===== src/rtl/z80_bus_pkg.sv =====
// Shared types for the Z80 bus responder: FSM states, bus-cycle classes,
// reset read data and wait-counter helpers.
package z80_bus_pkg;

    typedef enum logic [1:0] {IDLE, ISSUE, WAIT, HOLD} state_t;

    typedef enum logic [2:0] {NONE, MEM_RD, MEM_WR, IO_RD, IO_WR, INTACK} cls_t;

    localparam logic [7:0] DI_RESET = 8'hFF;

    // The counter is only 4 bits, so a target above 15 could never be met.
    function automatic logic [3:0] wait_target(input int wmin, input int extra);
        int t;
        t = wmin + extra;
        if (t > 15) t = 15;
        if (t < 0) t = 0;
        return 4'(t);
    endfunction

    function automatic logic [3:0] sat_inc(input logic [3:0] v);
        return (v == 4'hF) ? v : v + 4'd1;
    endfunction

endpackage


===== src/rtl/z80_cycle_decode.sv =====
// Combinational classifier of the Z80 strobes into a bus-cycle class.
// Interrupt acknowledge is only recognised when Z80_BUS_INTACK_EN is defined.
module z80_cycle_decode
    import z80_bus_pkg::*;
(
    input  logic mreq_n,
    input  logic iorq_n,
    input  logic rd_n,
    input  logic wr_n,
    input  logic m1_n,
    input  logic rfsh_n,
    output cls_t cls
);

    always_comb begin
        cls = NONE;
        if (!rfsh_n)
            cls = NONE;
        else if (!mreq_n && !rd_n)
            cls = MEM_RD;
        else if (!mreq_n && !wr_n)
            cls = MEM_WR;
        else if (!iorq_n && !rd_n && m1_n)
            cls = IO_RD;
        else if (!iorq_n && !wr_n)
            cls = IO_WR;
`ifdef Z80_BUS_INTACK_EN
        else if (!m1_n && !iorq_n)
            cls = INTACK;
`endif
    end

endmodule


===== src/rtl/z80_bus_responder.sv =====
// Turns Z80 bus cycles into single backend requests, stretching wait_n until the
// backend acks and a minimum wait count elapses. INTACK support: Z80_BUS_INTACK_EN.
module z80_bus_responder
    import z80_bus_pkg::*;
#(
    parameter int WAIT_MIN = 0,
    parameter int IO_EXTRA = 1
) (
    input  logic        clk,
    input  logic        reset_n,
    input  logic        cen,
    input  logic [15:0] A,
    input  logic [7:0]  cpu_dout,
    input  logic        mreq_n,
    input  logic        iorq_n,
    input  logic        rd_n,
    input  logic        wr_n,
    input  logic        m1_n,
    input  logic        rfsh_n,
    output logic [7:0]  cpu_di,
    output logic        wait_n,
    output logic        bk_req,
    output logic        bk_we,
    output logic        bk_io,
    output logic [15:0] bk_addr,
    output logic [7:0]  bk_wdata,
    input  logic        bk_ack,
    input  logic [7:0]  bk_rdata,
    input  logic [7:0]  int_vec
);

    localparam logic [3:0] TGT_MEM = wait_target(WAIT_MIN, 0);
    localparam logic [3:0] TGT_IO  = wait_target(WAIT_MIN, IO_EXTRA);

    state_t     state;
    cls_t       cur_cls;
    cls_t       lat_cls;
    logic       ack_seen;
    logic       aborted;
    logic [3:0] cnt;

    logic       is_io;
    logic       is_rd;
    logic       abort_now;
    logic       ack_now;
    logic [3:0] tgt;

    z80_cycle_decode u_decode (
        .mreq_n (mreq_n),
        .iorq_n (iorq_n),
        .rd_n   (rd_n),
        .wr_n   (wr_n),
        .m1_n   (m1_n),
        .rfsh_n (rfsh_n),
        .cls    (cur_cls)
    );

    // Strobes vanishing mid-access mark it aborted: it still completes, but read data is dropped.
    always_comb begin
        is_io     = (lat_cls == IO_RD) || (lat_cls == IO_WR) || (lat_cls == INTACK);
        is_rd     = (lat_cls == MEM_RD) || (lat_cls == IO_RD);
        tgt       = is_io ? TGT_IO : TGT_MEM;
        abort_now = aborted || (cur_cls == NONE);
        ack_now   = ack_seen || bk_ack;
    end

    always_ff @(posedge clk or negedge reset_n) begin
        if (!reset_n) begin
            state    <= IDLE;
            lat_cls  <= NONE;
            wait_n   <= 1'b1;
            cpu_di   <= DI_RESET;
            bk_req   <= 1'b0;
            bk_we    <= 1'b0;
            bk_io    <= 1'b0;
            bk_addr  <= '0;
            bk_wdata <= '0;
            ack_seen <= 1'b0;
            aborted  <= 1'b0;
            cnt      <= '0;
        end else if (cen) begin
            case (state)
                IDLE: begin
                    if (cur_cls != NONE) begin
                        state    <= ISSUE;
                        lat_cls  <= cur_cls;
                        bk_addr  <= A;
                        bk_wdata <= cpu_dout;
                        bk_we    <= (cur_cls == MEM_WR) || (cur_cls == IO_WR);
                        bk_io    <= (cur_cls == IO_RD) || (cur_cls == IO_WR);
                        bk_req   <= (cur_cls != INTACK);
                        wait_n   <= 1'b0;
                        ack_seen <= 1'b0;
                        aborted  <= 1'b0;
                        cnt      <= '0;
                    end
                end
                ISSUE: begin
                    bk_req  <= 1'b0;
                    state   <= WAIT;
                    cnt     <= sat_inc(cnt);
                    aborted <= abort_now;
                    if (lat_cls == INTACK) begin
                        ack_seen <= 1'b1;
                        if (!abort_now) cpu_di <= int_vec;
                    end else if (bk_ack) begin
                        ack_seen <= 1'b1;
                        if (is_rd && !abort_now) cpu_di <= bk_rdata;
                    end
                end
                WAIT: begin
                    cnt     <= sat_inc(cnt);
                    aborted <= abort_now;
                    if (bk_ack && !ack_seen) begin
                        ack_seen <= 1'b1;
                        if (is_rd && !abort_now) cpu_di <= bk_rdata;
                    end
                    if (ack_now && (cnt >= tgt)) begin
                        state  <= HOLD;
                        wait_n <= 1'b1;
                    end
                end
                HOLD: begin
                    // Waiting for the strobes to drop keeps one assertion to one request.
                    if (cur_cls == NONE) state <= IDLE;
                end
                default: state <= IDLE;
            endcase
        end
    end

endmodule

===== config.mk =====
export PLATFORM = ihp-sg13g2
export DESIGN_NAME = z80_bus_responder
export DESIGN_NICKNAME = d
export VERILOG_FILES = /design/src/rtl/z80_bus_pkg.sv /design/src/rtl/z80_cycle_decode.sv /design/src/rtl/z80_bus_responder.sv
export SDC_FILE = /design/constraint.sdc
export NUM_CORES = 1
export LEC_CHECK = 0
export BUFFER_PORTS_ARGS = -buffer_cell sg13g2_buf_2
export CORE_MARGIN = 24
export CORE_UTILIZATION = 46
export CTS_CLUSTER_DIAMETER = 100
export DETAILED_ROUTE_END_ITERATION = 7
export MAX_ROUTING_LAYER = Metal4
export PLACE_DENSITY = 0.77
export SLEW_MARGIN = 5
export SYNTH_ARGS = -nofsm -noshare
export SYNTH_HDL_FRONTEND = slang
export SYNTH_HIERARCHICAL = 1
export SYNTH_SLANG_ARGS = --single-unit

===== constraint.sdc =====
create_clock -name clk -period 1.2 [get_ports clk]
set_clock_uncertainty 0.1 [all_clocks]
set_input_delay 0.12 -clock clk [delete_from_list [all_inputs] [get_ports clk]]
set_output_delay 0.12 -clock clk [all_outputs]
set_load 0.005 [all_outputs]

After elaboration in Yosys (flattened, before gate mapping)
Index checks and enable logic that the tools add are counted.

Bits in registers: 47. Input port bits: 50. Word-level logic and storage cells: 100.

Add/sub/neg operators: 1. Equal/unequal tests: 19. Reductions and logical operators: 38. $lt $le $gt $ge: 1. Mux-type cells: 29.

Operators with widths (count): two-way mux 8 bit (5); case mux 8 bit (2 select lines) (1); two-way mux 3 bit (5); AND reduction 4 bit (3); inequality test 2 bit, second input constant (5); AND reduction 5 bit (2); equality test 3 x 2 -> 1 bit, second input constant (3); equality test 3 bit, second input constant (3); inequality test 3 bit, second input constant (3); AND reduction 3 bit (3); logical AND 1 bit (8); two-way mux 4 bit (2); case mux 2 bit (4 select lines) (1); case mux 4 bit (2 select lines) (1); nonzero test 2 bit (4); logical OR 1 bit (7); two-way mux 1 bit (7); zero test 1 bit (6); two-way mux 2 bit (3); case mux 1 bit (2 select lines) (3); nonzero test 3 bit (2); adder 4 x 1 -> 4 bit, second input constant (1); equality test 2 bit, second input constant (2); equality test 4 bit, second input constant (1); 7 further kinds (7).

Logic depth before layout (Yosys ltp)
Gate-level depths: netlist of run 1.

Depth after elaboration: 15. Gate-level depth with buffers: 9.

Cells and area by module
The synthesis of run 1 kept the hierarchy.

By module, submodules not included: z80_bus_responder (cells each 187, area an instance 4065.7 um^2, times used 1); z80_cycle_decode (cells each 10, area an instance 99.8 um^2, times used 1).

Least setup slack after synthesis of run 1
Ideal clock, no wire load.

Path kind: in2reg. Start: in mreq_n. End: reg lat_cls[0]. Buffers on the path: 2. Data arrival time: 1.096 ns. Path slack: -0.114 ns. Setup time: 0.118 ns. Stages: 8. Data required time: 0.982 ns. Path through: nor2b_2 nand3b_1 nor2_1 nor3_2 nand3b_1 buf_8 buf_16 mux2_1.

Cells in the longest elaborated chain, start to end: 7.

Ends and longest elaborated chain: start: declaration (line z80_bus_responder.sv:14) `input logic mreq_n,`; zero test 1 bit * (line z80_cycle_decode.sv:19, z80_cycle_decode.sv:21); logical AND 1 bit (line z80_cycle_decode.sv:21) `else if (!mreq_n && !wr_n)`; two-way mux 3 bit (line z80_cycle_decode.sv:21); two-way mux 3 bit * (line z80_cycle_decode.sv:19) `else if (!mreq_n && !rd_n)`; two-way mux 3 bit * (line z80_cycle_decode.sv:17) `if (!rfsh_n)`; via cur_cls[2] (line z80_bus_responder.sv:36) `cls_t cur_cls;`; nonzero test 3 bit * (line z80_bus_responder.sv:84) `if (cur_cls != NONE) begin`; AND reduction 3 bit (no line) *; end signal: assignment (line z80_bus_responder.sv:86) `lat_cls <= cur_cls;`; end: declaration (line z80_bus_responder.sv:37) `cls_t lat_cls;`.

The timed path passes the listed nets; every way through them passes the cells marked *. A chain may end at the register's enable or synchronous reset.

Worst setup path after layout of run 1
Start: reg state[0]. End: reg cpu_di[7].

Cells in the longest elaborated chain, start to end: 3.

Ends and longest elaborated chain: start: declaration (line z80_bus_responder.sv:35) `state_t state;`; start signal: assignment (line z80_bus_responder.sv:69) `state <= IDLE;`; start signal: assignment (line z80_bus_responder.sv:85) `state <= ISSUE;`; start signal: assignment (line z80_bus_responder.sv:100) `state <= WAIT;`; equality test 2 x 1 -> 1 bit or equality test 2 bit (tied branches) (line z80_bus_responder.sv:82) `case (state)`; inequality test 3 bit (no line) (tied with other cells); AND reduction 5 bit (no line); end signal: assignment (line z80_bus_responder.sv:105) `if (!abort_now) cpu_di <= int_vec;`; end signal: assignment (line z80_bus_responder.sv:108) `if (is_rd && !abort_now) cpu_di <= bk_rdata;`; end signal: assignment (line z80_bus_responder.sv:116) `if (is_rd && !abort_now) cpu_di <= bk_rdata;`; end: declaration (line z80_bus_responder.sv:20) `output logic [7:0] cpu_di,`.

Several ways; a longest one is shown, not always the timed one.

==> results.toml, run 1 <==
[timing]
timing_hold_violations_final = 0
final.min_clock_period_ns = 1.11
final-max-slew-violation-count = 0
fanout_violations = 0
setup-violations-final = 0
rsz_0062_raised_after_global_routing = "no"
final.period_utilization_pct = 92.4
fmaxAchievable_mhz = 902
finalWorstSetupSlack_ns = 0.0908
tightestPinTransition_ns = 0.220
max-slew-margin-rel_pct = 91.2

[route]
wl_metal4_um = 52
wl_per_cell_um = 26.1
dr.pass1.iters = 4
antenna_violating_nets_post_route = 0
via_count = 1852
metal2Wirelength_um = 5300
metal3RoutedLength_um = 3610
initialDrtViolationCount = 101
drc = 0
route.detailed.vias_per_inst = 5.38
drt-total-wl_um = 8970

[worst_setup_path]
category_of_the_worst_setup_path_launch_point = "register"
timing.critical_path.arrival_ns = 1.11
setup.worst_path.end_class = "register"
crit_path_max_fanout = 8
cp.required_ns = 1.21
path_class = "register to register"

[place]
place_area_sq_mm = 0.00513
dpl_worst_slack_ns = -0.101
dpl_wire_length_um = 6880
globalplace.congestion = 0.612
port_buffers = 85

[grt]
grt_first_pass_wirelength_um = 13200
via_count_of_the_first_global_routing_pass = 1978
grt_overflow = 0
antenna_found_initial = 0
grt_max_degree = 9
total_routing_resource_utilization_after_global_routing_pct = 8.26

[yosys]
post_synth_most_frequent_cells = "47 x sg13g2_dfrbpq_1, 33 x sg13g2_mux2_1, 14 x sg13g2_inv_1, 13 x sg13g2_a21oi_1, 10 x sg13g2_a22oi_1"
synth.yosys.warnings = 4
post_synth_main_area_contributors = "sg13g2_dfrbpq_1 55%, sg13g2_mux2_1 14%, sg13g2_buf_16 3.3%, sg13g2_a21oi_1 2.8%, sg13g2_a22oi_1 2.6%"
synthesis.area_per_instance_sq_um = 21.1
syn_nets = 247
ys_seq_elements = 47
yosysTopAreaCell = "sg13g2_dfrbpq_1"
syn_inst = 197
synth_sequential_area_ratio_pct = 55.3
yosysTopAreaCellShare_pct = 55.3
ys_types = 32
synth.cell_area_sq_mm = 0.00417
ys.flop_type = "sg13g2_dfrbpq_1"
synthMostInstantiatedCell = "sg13g2_dfrbpq_1"

[final_layout]
postLayoutCoreUtil_pct = 65.7
synthToLayoutAreaGrowth_pct = 36.0
final_design_area_no_fill_sq_mm = 0.00567
drive_above_1_share_pct = 34.6
finish.net_count = 395
num_antenna_cells = 0

[clock_tree]
tritoncts_clock_tree = "done"
clkSlewWorstSetupHoldPaths_ns = 0.05
ctsHtreeMaxLevel = 3
cts_max_path_buffers = 2
cts-buffers-inserted = 9
worstSkewPairLatency_ns = 0.23
clk_sink_count = 47
clock_tree.root_cell = "sg13g2_buf_4"
post_cts.repair.setup_buffers = 0

[power]
power.ir.vdd_worst_v = 0.00672
power.static_leakage_nw = 228
power.density_mw_per_mm2 = 909
p_total_mw = 5.15

[status]
status = "completed"

[floorplan]
starting_density_of_the_core_pct = 48.3
core_region_area_sq_mm = 0.00862
i_o_pins = 86
dieWidth_um = 143
rows = 24
die_height_um = 143
floorplan.die_area_sq_mm = 0.0205
n_taps = 0

[run]
maxCapViolations = 0

[min_path]
min-delay-path-class = "input pin to register"
## cell families (layout without fill, tap and decap cells)
| group | count (synthesis) | count (layout) | share of synthesized area [%] |
|---|---|---|---|
| DFF | 47 | 47 | 55.3 |
| xor gates and xnor gates | 1 | 1 | 0.348 |
| and+or+nand+nor | 57 | 57 | 13.5 |
| buffers and inverters | 21 | 168 | 6.71 |
| AOI/OAI and AO/OA | 36 | 36 | 8.83 |
| muxes | 35 | 35 | 15.3 |
## repair_timing
item                                    in CTS  in global routing
endpoints found under the hold margin       23                  1
hold buffers                                23                  1
endpoints found under the setup margin       0                  7
resized for setup                            0                  3
## worst max-delay path: stages (launching register included)
cell and delay [ns]:
sg13g2_dfrbpq_1 0.24, sg13g2_nand2b_2 0.17, sg13g2_nor3_1 0.13, sg13g2_o21ai_1 0.11
sg13g2_buf_8 0.11, sg13g2_mux2_1 0.13
## sequential cells by signal (all words and copies together), names as in the netlist, 2 cells and up
register  count
bk_addr      16
cpu_di        8
lat_cls       3
bk_wdata      8
state         2
cnt           4
## layout by cell type (no fill, tap or decap), drive strengths merged
cell	synthesis	routed
a21o	2	2
a21oi	13	13
a221oi	3	3
a22oi	10	10
and2	3	3
and3	1	1
buf	7	129
dfrbpq	47	47
dlygate4sd3	0	24
inv	14	15
mux2	35	35
nand2	7	7
nand2b	9	9
nand3	5	5
nand3b	6	6
nand4	1	1
nor2	8	8
nor2b	6	6
nor3	4	4
nor4	3	3
o21ai	8	8
or2	2	2
or3	1	1
or4	1	1
xnor2	1	1
## layout make-up
type                       count  area [sq um]
inverter                      14          76.2
clock inverter                 1          5.44
sequential                    47          2300
multi-input combinational    129          1610
clock buffer                   9           131
fill                         423          2960
timing repair buffer         144          1550
## power breakdown
group          internal (mW)  switching, mW
sequential              2.97          0.271
clock                  0.278          0.327
combinational          0.801          0.503
total                   4.05           1.10
## routing by layer
metal | up-vias | share of wire [%] | GRT usage (%)
Metal3 | 14 | 40 | 8.43
Metal1 | 1033 | - | -
Metal2 | 805 | 59 | 16.3
Metal4 | 0 | 0.58 | 0
Metal5 | - | 0 | -
## metrics by stage
stage          setup TNS [ns]  instances  hold WS (ns)
5_1_grt                     0        344       0.00102
3_3_place_gp            -2.14        310         0.196
6_report                    0        344        0.0158
4_1_cts                     0        343       0.00162
2_1_floorplan          -0.866        197         0.117
3_5_place_dp            -2.95        310         0.209
## path summary, 6_finish.rpt
kind / startpoint / end / slack (ns) / depth (start not counted)
worst min-delay path: bk_ack / ack_seen / 0.02 / 3
min in group asynchronous: reset_n / bk_io / 0.06 / 1
worst max-delay path: state[0] / cpu_di[7] / 0.09 / 5
worst max register to register: state[0] / cpu_di[7] / 0.09 / 5
worst min register to register: cpu_di[3] / cpu_di[3] / 0.22 / 1
max in group asynchronous: reset_n / bk_addr[6] / 0.58 / 3
(Power assumes the default switching activity.)
==> run 2, diff against run 1 <==
--- a/config.mk
+++ b/config.mk
@@ -5,13 +5,14 @@
 export SDC_FILE = /design/constraint.sdc
 export NUM_CORES = 1
 export LEC_CHECK = 0
+export ABC_AREA = 1
 export BUFFER_PORTS_ARGS = -buffer_cell sg13g2_buf_2
 export CORE_MARGIN = 24
 export CORE_UTILIZATION = 46
 export CTS_CLUSTER_DIAMETER = 100
 export DETAILED_ROUTE_END_ITERATION = 7
 export MAX_ROUTING_LAYER = Metal4
-export PLACE_DENSITY = 0.77
+export PLACE_DENSITY = 0.86
 export SLEW_MARGIN = 5
 export SYNTH_ARGS = -nofsm -noshare
 export SYNTH_HDL_FRONTEND = slang
==> results.toml, run 2 <==
[worst_setup_path]
path_class = "input pin to register"
crit_path_max_fanout = 5
category_of_the_worst_setup_path_launch_point = "input pin"
cp.required_ns = 1.21
setup.worst_path.end_class = "register"
crit_path_top_delay_cell = "sg13g2_o21ai_1"
cp_slowest_stage_delay_ns = 0.24
timing.critical_path.arrival_ns = 1.22
chain_of_cells_forming_the_critical_path = "buf_16 > nand2b_1 > nor2b_2 > nor2_2 > inv_2 > nand3_1 > o21ai_1 > buf_1 > inv_2 > nand3_1 > nand2_1 > nand2_1"

[clock_tree]
clock_tree.root_cell = "sg13g2_buf_4"
clkSlewWorstSetupHoldPaths_ns = 0.05
cts-buffers-inserted = 9
worstSkewPairLatency_ns = 0.22
ctsHtreeMaxLevel = 3
tritoncts_clock_tree = "done"
clk_sink_count = 47
cts_max_path_buffers = 2

[final_layout]
final_design_area_no_fill_sq_mm = 0.00603
largest_register_ffs = 16
biggestRegsByFlops = "bk_addr (16), bk_wdata (8), cpu_di (8)"
seq_area_sq_mm = 0.00231
mostFrequentLayoutCells = "87 x sg13g2_buf_2, 45 x sg13g2_dfrbpq_1, 40 x sg13g2_nand2_1"
largest_register = "bk_addr"
drive_above_1_share_pct = 35.4
postLayoutCoreUtil_pct = 70.7
fillerInstances = 382
finish.net_count = 449
synthToLayoutAreaGrowth_pct = 48.2
num_antenna_cells = 0
mostFrequentLayoutCell = "sg13g2_buf_2"
footprint_of_the_multi_input_gates_sq_mm = 0.00163

[yosys]
yosysTopAreaCellShare_pct = 56.5
ys.flop_type = "sg13g2_dfrbpq_1"
ys_seq_elements = 47
synthMostInstantiatedCell = "sg13g2_dfrbpq_1"
synth_simple_gate_area_share_pct = 20.5
post_synth_main_area_contributors = "sg13g2_dfrbpq_1 57%, sg13g2_mux2_1 11%, sg13g2_nand2_1 8.0%, sg13g2_nand3_1 4.0%, sg13g2_o21ai_1 3.1%"
ys_types = 20
yosysTopAreaCell = "sg13g2_dfrbpq_1"
syn_nets = 283
synth_sequential_area_ratio_pct = 56.5
post_synth_xor_area_fraction_pct = 0.356
post_synth_most_frequent_cells = "47 x sg13g2_dfrbpq_1, 45 x sg13g2_nand2_1, 24 x sg13g2_mux2_1, 22 x sg13g2_inv_1, 18 x sg13g2_nand3_1"
synth.cell_area_sq_mm = 0.00407
synth-compound-area-share_pct = 6.73
syn_inst = 233
largest_family_of_logic_cells_by_synthesized_area = "simple AND/OR/NAND/NOR gates"
synth.yosys.warnings = 4
synthesis.area_per_instance_sq_um = 17.5
muxShareOfSynthArea_pct = 10.7

[timing]
rsz_0062_raised_after_global_routing = "yes"
final.period_utilization_pct = 101
final-max-slew-violation-count = 0
tightestPinTransition_ns = 0.224
final.min_clock_period_ns = 1.21
max-slew-margin-rel_pct = 91.1
finalWorstSetupSlack_ns = -0.0144
setup-violations-final = 5
fmaxAchievable_mhz = 823
timing_hold_violations_final = 0
fin_tns_setup_ns = -0.0415
fanout_violations = 0

[power]
power.switching_mw = 1.39
seq_power_share_pct = 58.6
p_total_mw = 5.73
power.static_leakage_nw = 209
combinationalPowerShare_pct = 30.9
power.density_mw_per_mm2 = 950
power.ir.vdd_worst_v = 0.0102
internal_power_mw = 4.34
sw_frac_of_total_pct = 24.2
power.clock.fraction_pct = 10.4

[floorplan]
floorplan.die_area_sq_mm = 0.0202
core_region_area_sq_mm = 0.00853
dieWidth_um = 142
rows = 24
die_height_um = 142
n_taps = 0
i_o_pins = 86
starting_density_of_the_core_pct = 47.7

[route]
via_count = 2134
wl_per_cell_um = 25.2
route.detailed.vias_per_inst = 5.36
drt-total-wl_um = 10000
dr.pass1.iters = 4
initialDrtViolationCount = 132
drc = 0
antenna_violating_nets_post_route = 0

[grt]
grt_first_pass_wirelength_um = 14300
grt_overflow = 0
total_routing_resource_utilization_after_global_routing_pct = 8.98
via_count_of_the_first_global_routing_pass = 2149
antenna_found_initial = 0
grt_max_degree = 9

[place]
place_area_sq_mm = 0.00518
dpl_worst_slack_ns = -0.219
dpl_wire_length_um = 7500
globalplace.congestion = 0.678
port_buffers = 85

[status]
status = "complete, but fails checks"
violated_checks = "setup timing"

[run]
maxCapViolations = 0

[min_path]
min-delay-path-class = "input pin to asynchronous set/reset pin"
run 2: cell count changes after synthesis, moves of 6 or more:
cell	change
sg13g2_a22oi_1	-10
sg13g2_nand2_1	+38
sg13g2_inv_1	+8
sg13g2_nand3_1	+13
sg13g2_nor2b_1	+8
sg13g2_o21ai_1	+6
sg13g2_mux2_1	-9
run 2: worst max-delay path, delay by kind of cell:
family | cells | cell delay (ns)
buf+inv | 4 | 0.25
simple gates | 7 | 0.63
compound gates | 1 | 0.24
run 2: final cells by class:
type                       count  share of cell area (%)
timing repair buffer         159                    29.3
clock inverter                 1                  0.0902
clock buffer                   9                    2.16
multi-input combinational    154                    27.0
sequential                    47                    38.2
inverter                      28                    3.22
run 2: power by group through the flow:
stage                     sequential, mW  combinational, mW  clock (mW)
final                               3.36               1.77       0.598
after detailed placement            3.38               1.61           0
after global placement              3.35               1.55           0
after floorplan                     3.34              0.782           0
after global routing                3.43               1.97       0.669
after CTS                           3.36               1.66       0.614
run 2: cell families (layout without fill, tap and decap cells):
logic type                Yosys count  after routing
muxes                              24             24
and+or+nand+nor                   100            100
AOI/OAI and AO/OA                  29             29
DFF                                47             47
xor gates and xnor gates            1              1
buffers and inverters              32            197
run 2: path summary, 6_finish.rpt:
| path | from | endpoint | slack [ns] | depth (start not counted) |
|---|---|---|---|---|
| worst max-delay path | wr_n | state[1] | -0.01 | 12 |
| worst min-delay path | reset_n | aborted | 0.03 | 1 |
| worst max register to register | state[1] | cpu_di[2] | 0.08 | 9 |
| worst min register to register | cpu_di[6] | cpu_di[6] | 0.19 | 2 |
| max in group asynchronous | reset_n | bk_addr[15] | 0.60 | 3 |
| min in group clk | bk_rdata[5] | cpu_di[5] | 0.03 | 4 |
run 2: per-stage QoR:
stage          cells  hold WS (ns)
6_report         398        0.0300
5_1_grt          398        0.0238
4_1_cts          386        0.0184
3_5_place_dp     352         0.178
3_3_place_gp     352         0.177
2_1_floorplan    233         0.117
run 2: timing repair:
action / in CTS / in global routing
setup endpoints to repair: 1 / 18
hold buffers: 24 / 0
gates resized for setup: 1 / 31
endpoints found under the hold margin: 24 / 0
pin swaps: 0 / 12
setup buffers: 0 / 12
run 2: layer usage:
metal   track usage, %  wire length (um)  vias to the layer above
Metal5               -                 0                        -
Metal4               0               355                        0
Metal3            10.2              4260                       62
Metal2            16.3              5400                      942
Metal1               -                 -                     1130
==> run 3, diff against run 2 <==
--- a/config.mk
+++ b/config.mk
@@ -5,14 +5,13 @@
 export SDC_FILE = /design/constraint.sdc
 export NUM_CORES = 1
 export LEC_CHECK = 0
-export ABC_AREA = 1
 export BUFFER_PORTS_ARGS = -buffer_cell sg13g2_buf_2
-export CORE_MARGIN = 24
+export CORE_ASPECT_RATIO = 0.5
 export CORE_UTILIZATION = 46
 export CTS_CLUSTER_DIAMETER = 100
 export DETAILED_ROUTE_END_ITERATION = 7
 export MAX_ROUTING_LAYER = Metal4
-export PLACE_DENSITY = 0.86
+export PLACE_DENSITY = 0.85
 export SLEW_MARGIN = 5
 export SYNTH_ARGS = -nofsm -noshare
 export SYNTH_HDL_FRONTEND = slang
==> results.toml, run 3 (synthesis results as in run 1) <==
[status]
status = "completed"

[clock_tree]
ctsHtreeMaxLevel = 3
tritoncts_clock_tree = "done"
worstSkewPairLatency_ns = 0.23
clk_sink_count = 47
post_cts.repair.setup_buffers = 0
clkSlewWorstSetupHoldPaths_ns = 0.05
cts_max_path_buffers = 2
cts-buffers-inserted = 9
clock_tree.root_cell = "sg13g2_buf_4"

[final_layout]
final_design_area_no_fill_sq_mm = 0.00558
num_antenna_cells = 0
synthToLayoutAreaGrowth_pct = 34.0
biggestRegsByFlops = "bk_addr (16), bk_wdata (8), cpu_di (8)"
largest_register = "bk_addr"
seq_area_sq_mm = 0.00230
largest_register_ffs = 16
fillerInstances = 388
mostFrequentLayoutCells = "89 x sg13g2_buf_2, 47 x sg13g2_dfrbpq_1, 33 x sg13g2_mux2_1"
drive_above_1_share_pct = 34.5
footprint_of_the_multi_input_gates_sq_mm = 0.00160
mostFrequentLayoutCell = "sg13g2_buf_2"
finish.net_count = 390

[worst_setup_path]
category_of_the_worst_setup_path_launch_point = "input pin"
worstReg2RegStart = "state[1]"
timing.critical_path.arrival_ns = 1.15
crit_path_max_fanout = 8
cp.required_ns = 1.20
reg2reg_slack_ns = 0.09
rr_endpoint = "cpu_di[7]"
path_class = "input pin to register"
rr_worst_depth = 5
setup.worst_path.end_class = "register"

[route]
drc = 0
route.detailed.vias_per_inst = 5.93
metal2Wirelength_um = 5650
highest_layer = "Metal4"
antenna_violating_nets_post_route = 0
wl_per_cell_um = 26.7
drt-total-wl_um = 9060
wl_metal4_um = 196
initialDrtViolationCount = 111
dr.pass1.iters = 4
metal3RoutedLength_um = 3210
via_count = 2010

[power]
power.density_mw_per_mm2 = 926
power.switching_mw = 1.14
seq_power_share_pct = 63.2
power.ir.vdd_worst_v = 0.0112
combinationalPowerShare_pct = 25.3
internal_power_mw = 4.03
power.static_leakage_nw = 237
power.clock.fraction_pct = 11.5
sw_frac_of_total_pct = 22.0

[timing]
rsz_0062_raised_after_global_routing = "no"
timing_hold_violations_final = 0
tightestPinTransition_ns = 0.217
finalWorstSetupSlack_ns = 0.0546
setup-violations-final = 0
max-slew-margin-rel_pct = 91.3
final.min_clock_period_ns = 1.15
fmaxAchievable_mhz = 873
fin_tns_setup_ns = 0
fanout_violations = 0
final-max-slew-violation-count = 0
final.period_utilization_pct = 95.4

[floorplan]
i_o_pins = 86
rows = 17
starting_density_of_the_core_pct = 48.4
dieWidth_um = 170
n_taps = 0
die_height_um = 102
floorplan.die_area_sq_mm = 0.0173
core_region_area_sq_mm = 0.00861

[place]
dpl_worst_slack_ns = -0.164
dpl_wire_length_um = 6950
globalplace.congestion = 0.633
place_area_sq_mm = 0.00506
port_buffers = 85

[min_path]
hold-path-endpoint = "ack_seen"
hold_start = "bk_ack"
holdPathStages = 3
min-delay-path-class = "input pin to register"

[grt]
total_routing_resource_utilization_after_global_routing_pct = 10.1
antenna_found_initial = 0
via_count_of_the_first_global_routing_pass = 2105
grt_overflow = 0
grt_first_pass_wirelength_um = 14500
grt_max_degree = 9

[run]
maxCapViolations = 0
[run 3: cell count changes in the layout (fill, tap and decap cells not counted), sizes merged, moves of 10 or more]
cell   change
inv       -14
a22oi     +10
nand2     -42
nand3     -13
buf       -19
mux2      +11
[run 3: layer usage]
metal	vias up	track usage, %
Metal5	-	-
Metal1	1019	-
Metal2	943	21.2
Metal4	0	0
Metal3	48	9.49
[run 3: final cells by class]
class / instances / share of cell area [%]
Timing Repair Buffer: 139 / 26.3
Clock buffer: 9 / 2.34
Inverter: 14 / 1.36
Sequential cell: 47 / 41.2
Clock inverter: 1 / 0.0975
Multi-Input combinational cell: 129 / 28.7
[run 3: stage by stage]
step | instances | util [%] | power [mW] | hold WS [ns]
3_5_place_dp | 306 | 58.8 | 4.52 | 0.197
4_1_cts | 339 | 64.8 | 5.17 | 0.00866
6_report | 339 | 64.9 | 5.17 | 0.0201
3_3_place_gp | 306 | 58.8 | 4.45 | 0.191
2_1_floorplan | 197 | - | 3.90 | 0.117
5_1_grt | 339 | 64.9 | 5.42 | 0.00145
[run 3: power groups by stage]
| stage | Clock, mW | Sequential (mW) | Combinational [mW] |
|---|---|---|---|
| final | 0.595 | 3.27 | 1.31 |
| after global routing | 0.666 | 3.32 | 1.43 |
| after CTS | 0.618 | 3.25 | 1.29 |
| after detailed placement | 0 | 3.27 | 1.25 |
| after global placement | 0 | 3.25 | 1.20 |
| after floorplan | 0 | 3.20 | 0.702 |
[run 3: what timing repair did]
item,CTS,global route
hold endpoints to repair,23,0
setup endpoints to repair,0,6
resized for setup,0,2
hold buffers,23,0
[run 3: critical path: stages]
cell	delay (ns)
sg13g2_buf_2	0.07
sg13g2_nor2b_2	0.11
sg13g2_nand3b_1	0.12
sg13g2_nor2_2	0.09
sg13g2_nor3_2	0.08
sg13g2_nand3b_1	0.15
sg13g2_buf_2	0.15
sg13g2_buf_8	0.11
sg13g2_mux2_1	0.15
[run 3: worst max-delay path by stage]
stage	end	start	cells past startpoint	slack, ns
after CTS	bk_addr[2]	m1_n	9	0.08
after floorplan	lat_cls[0]	mreq_n	8	-0.03
final	bk_addr[2]	mreq_n	9	0.05
after detailed placement	bk_addr[2]	m1_n	9	-0.16
after global routing	bk_addr[2]	m1_n	9	0.006
after global placement	cnt[1]	m1_n	9	-0.07
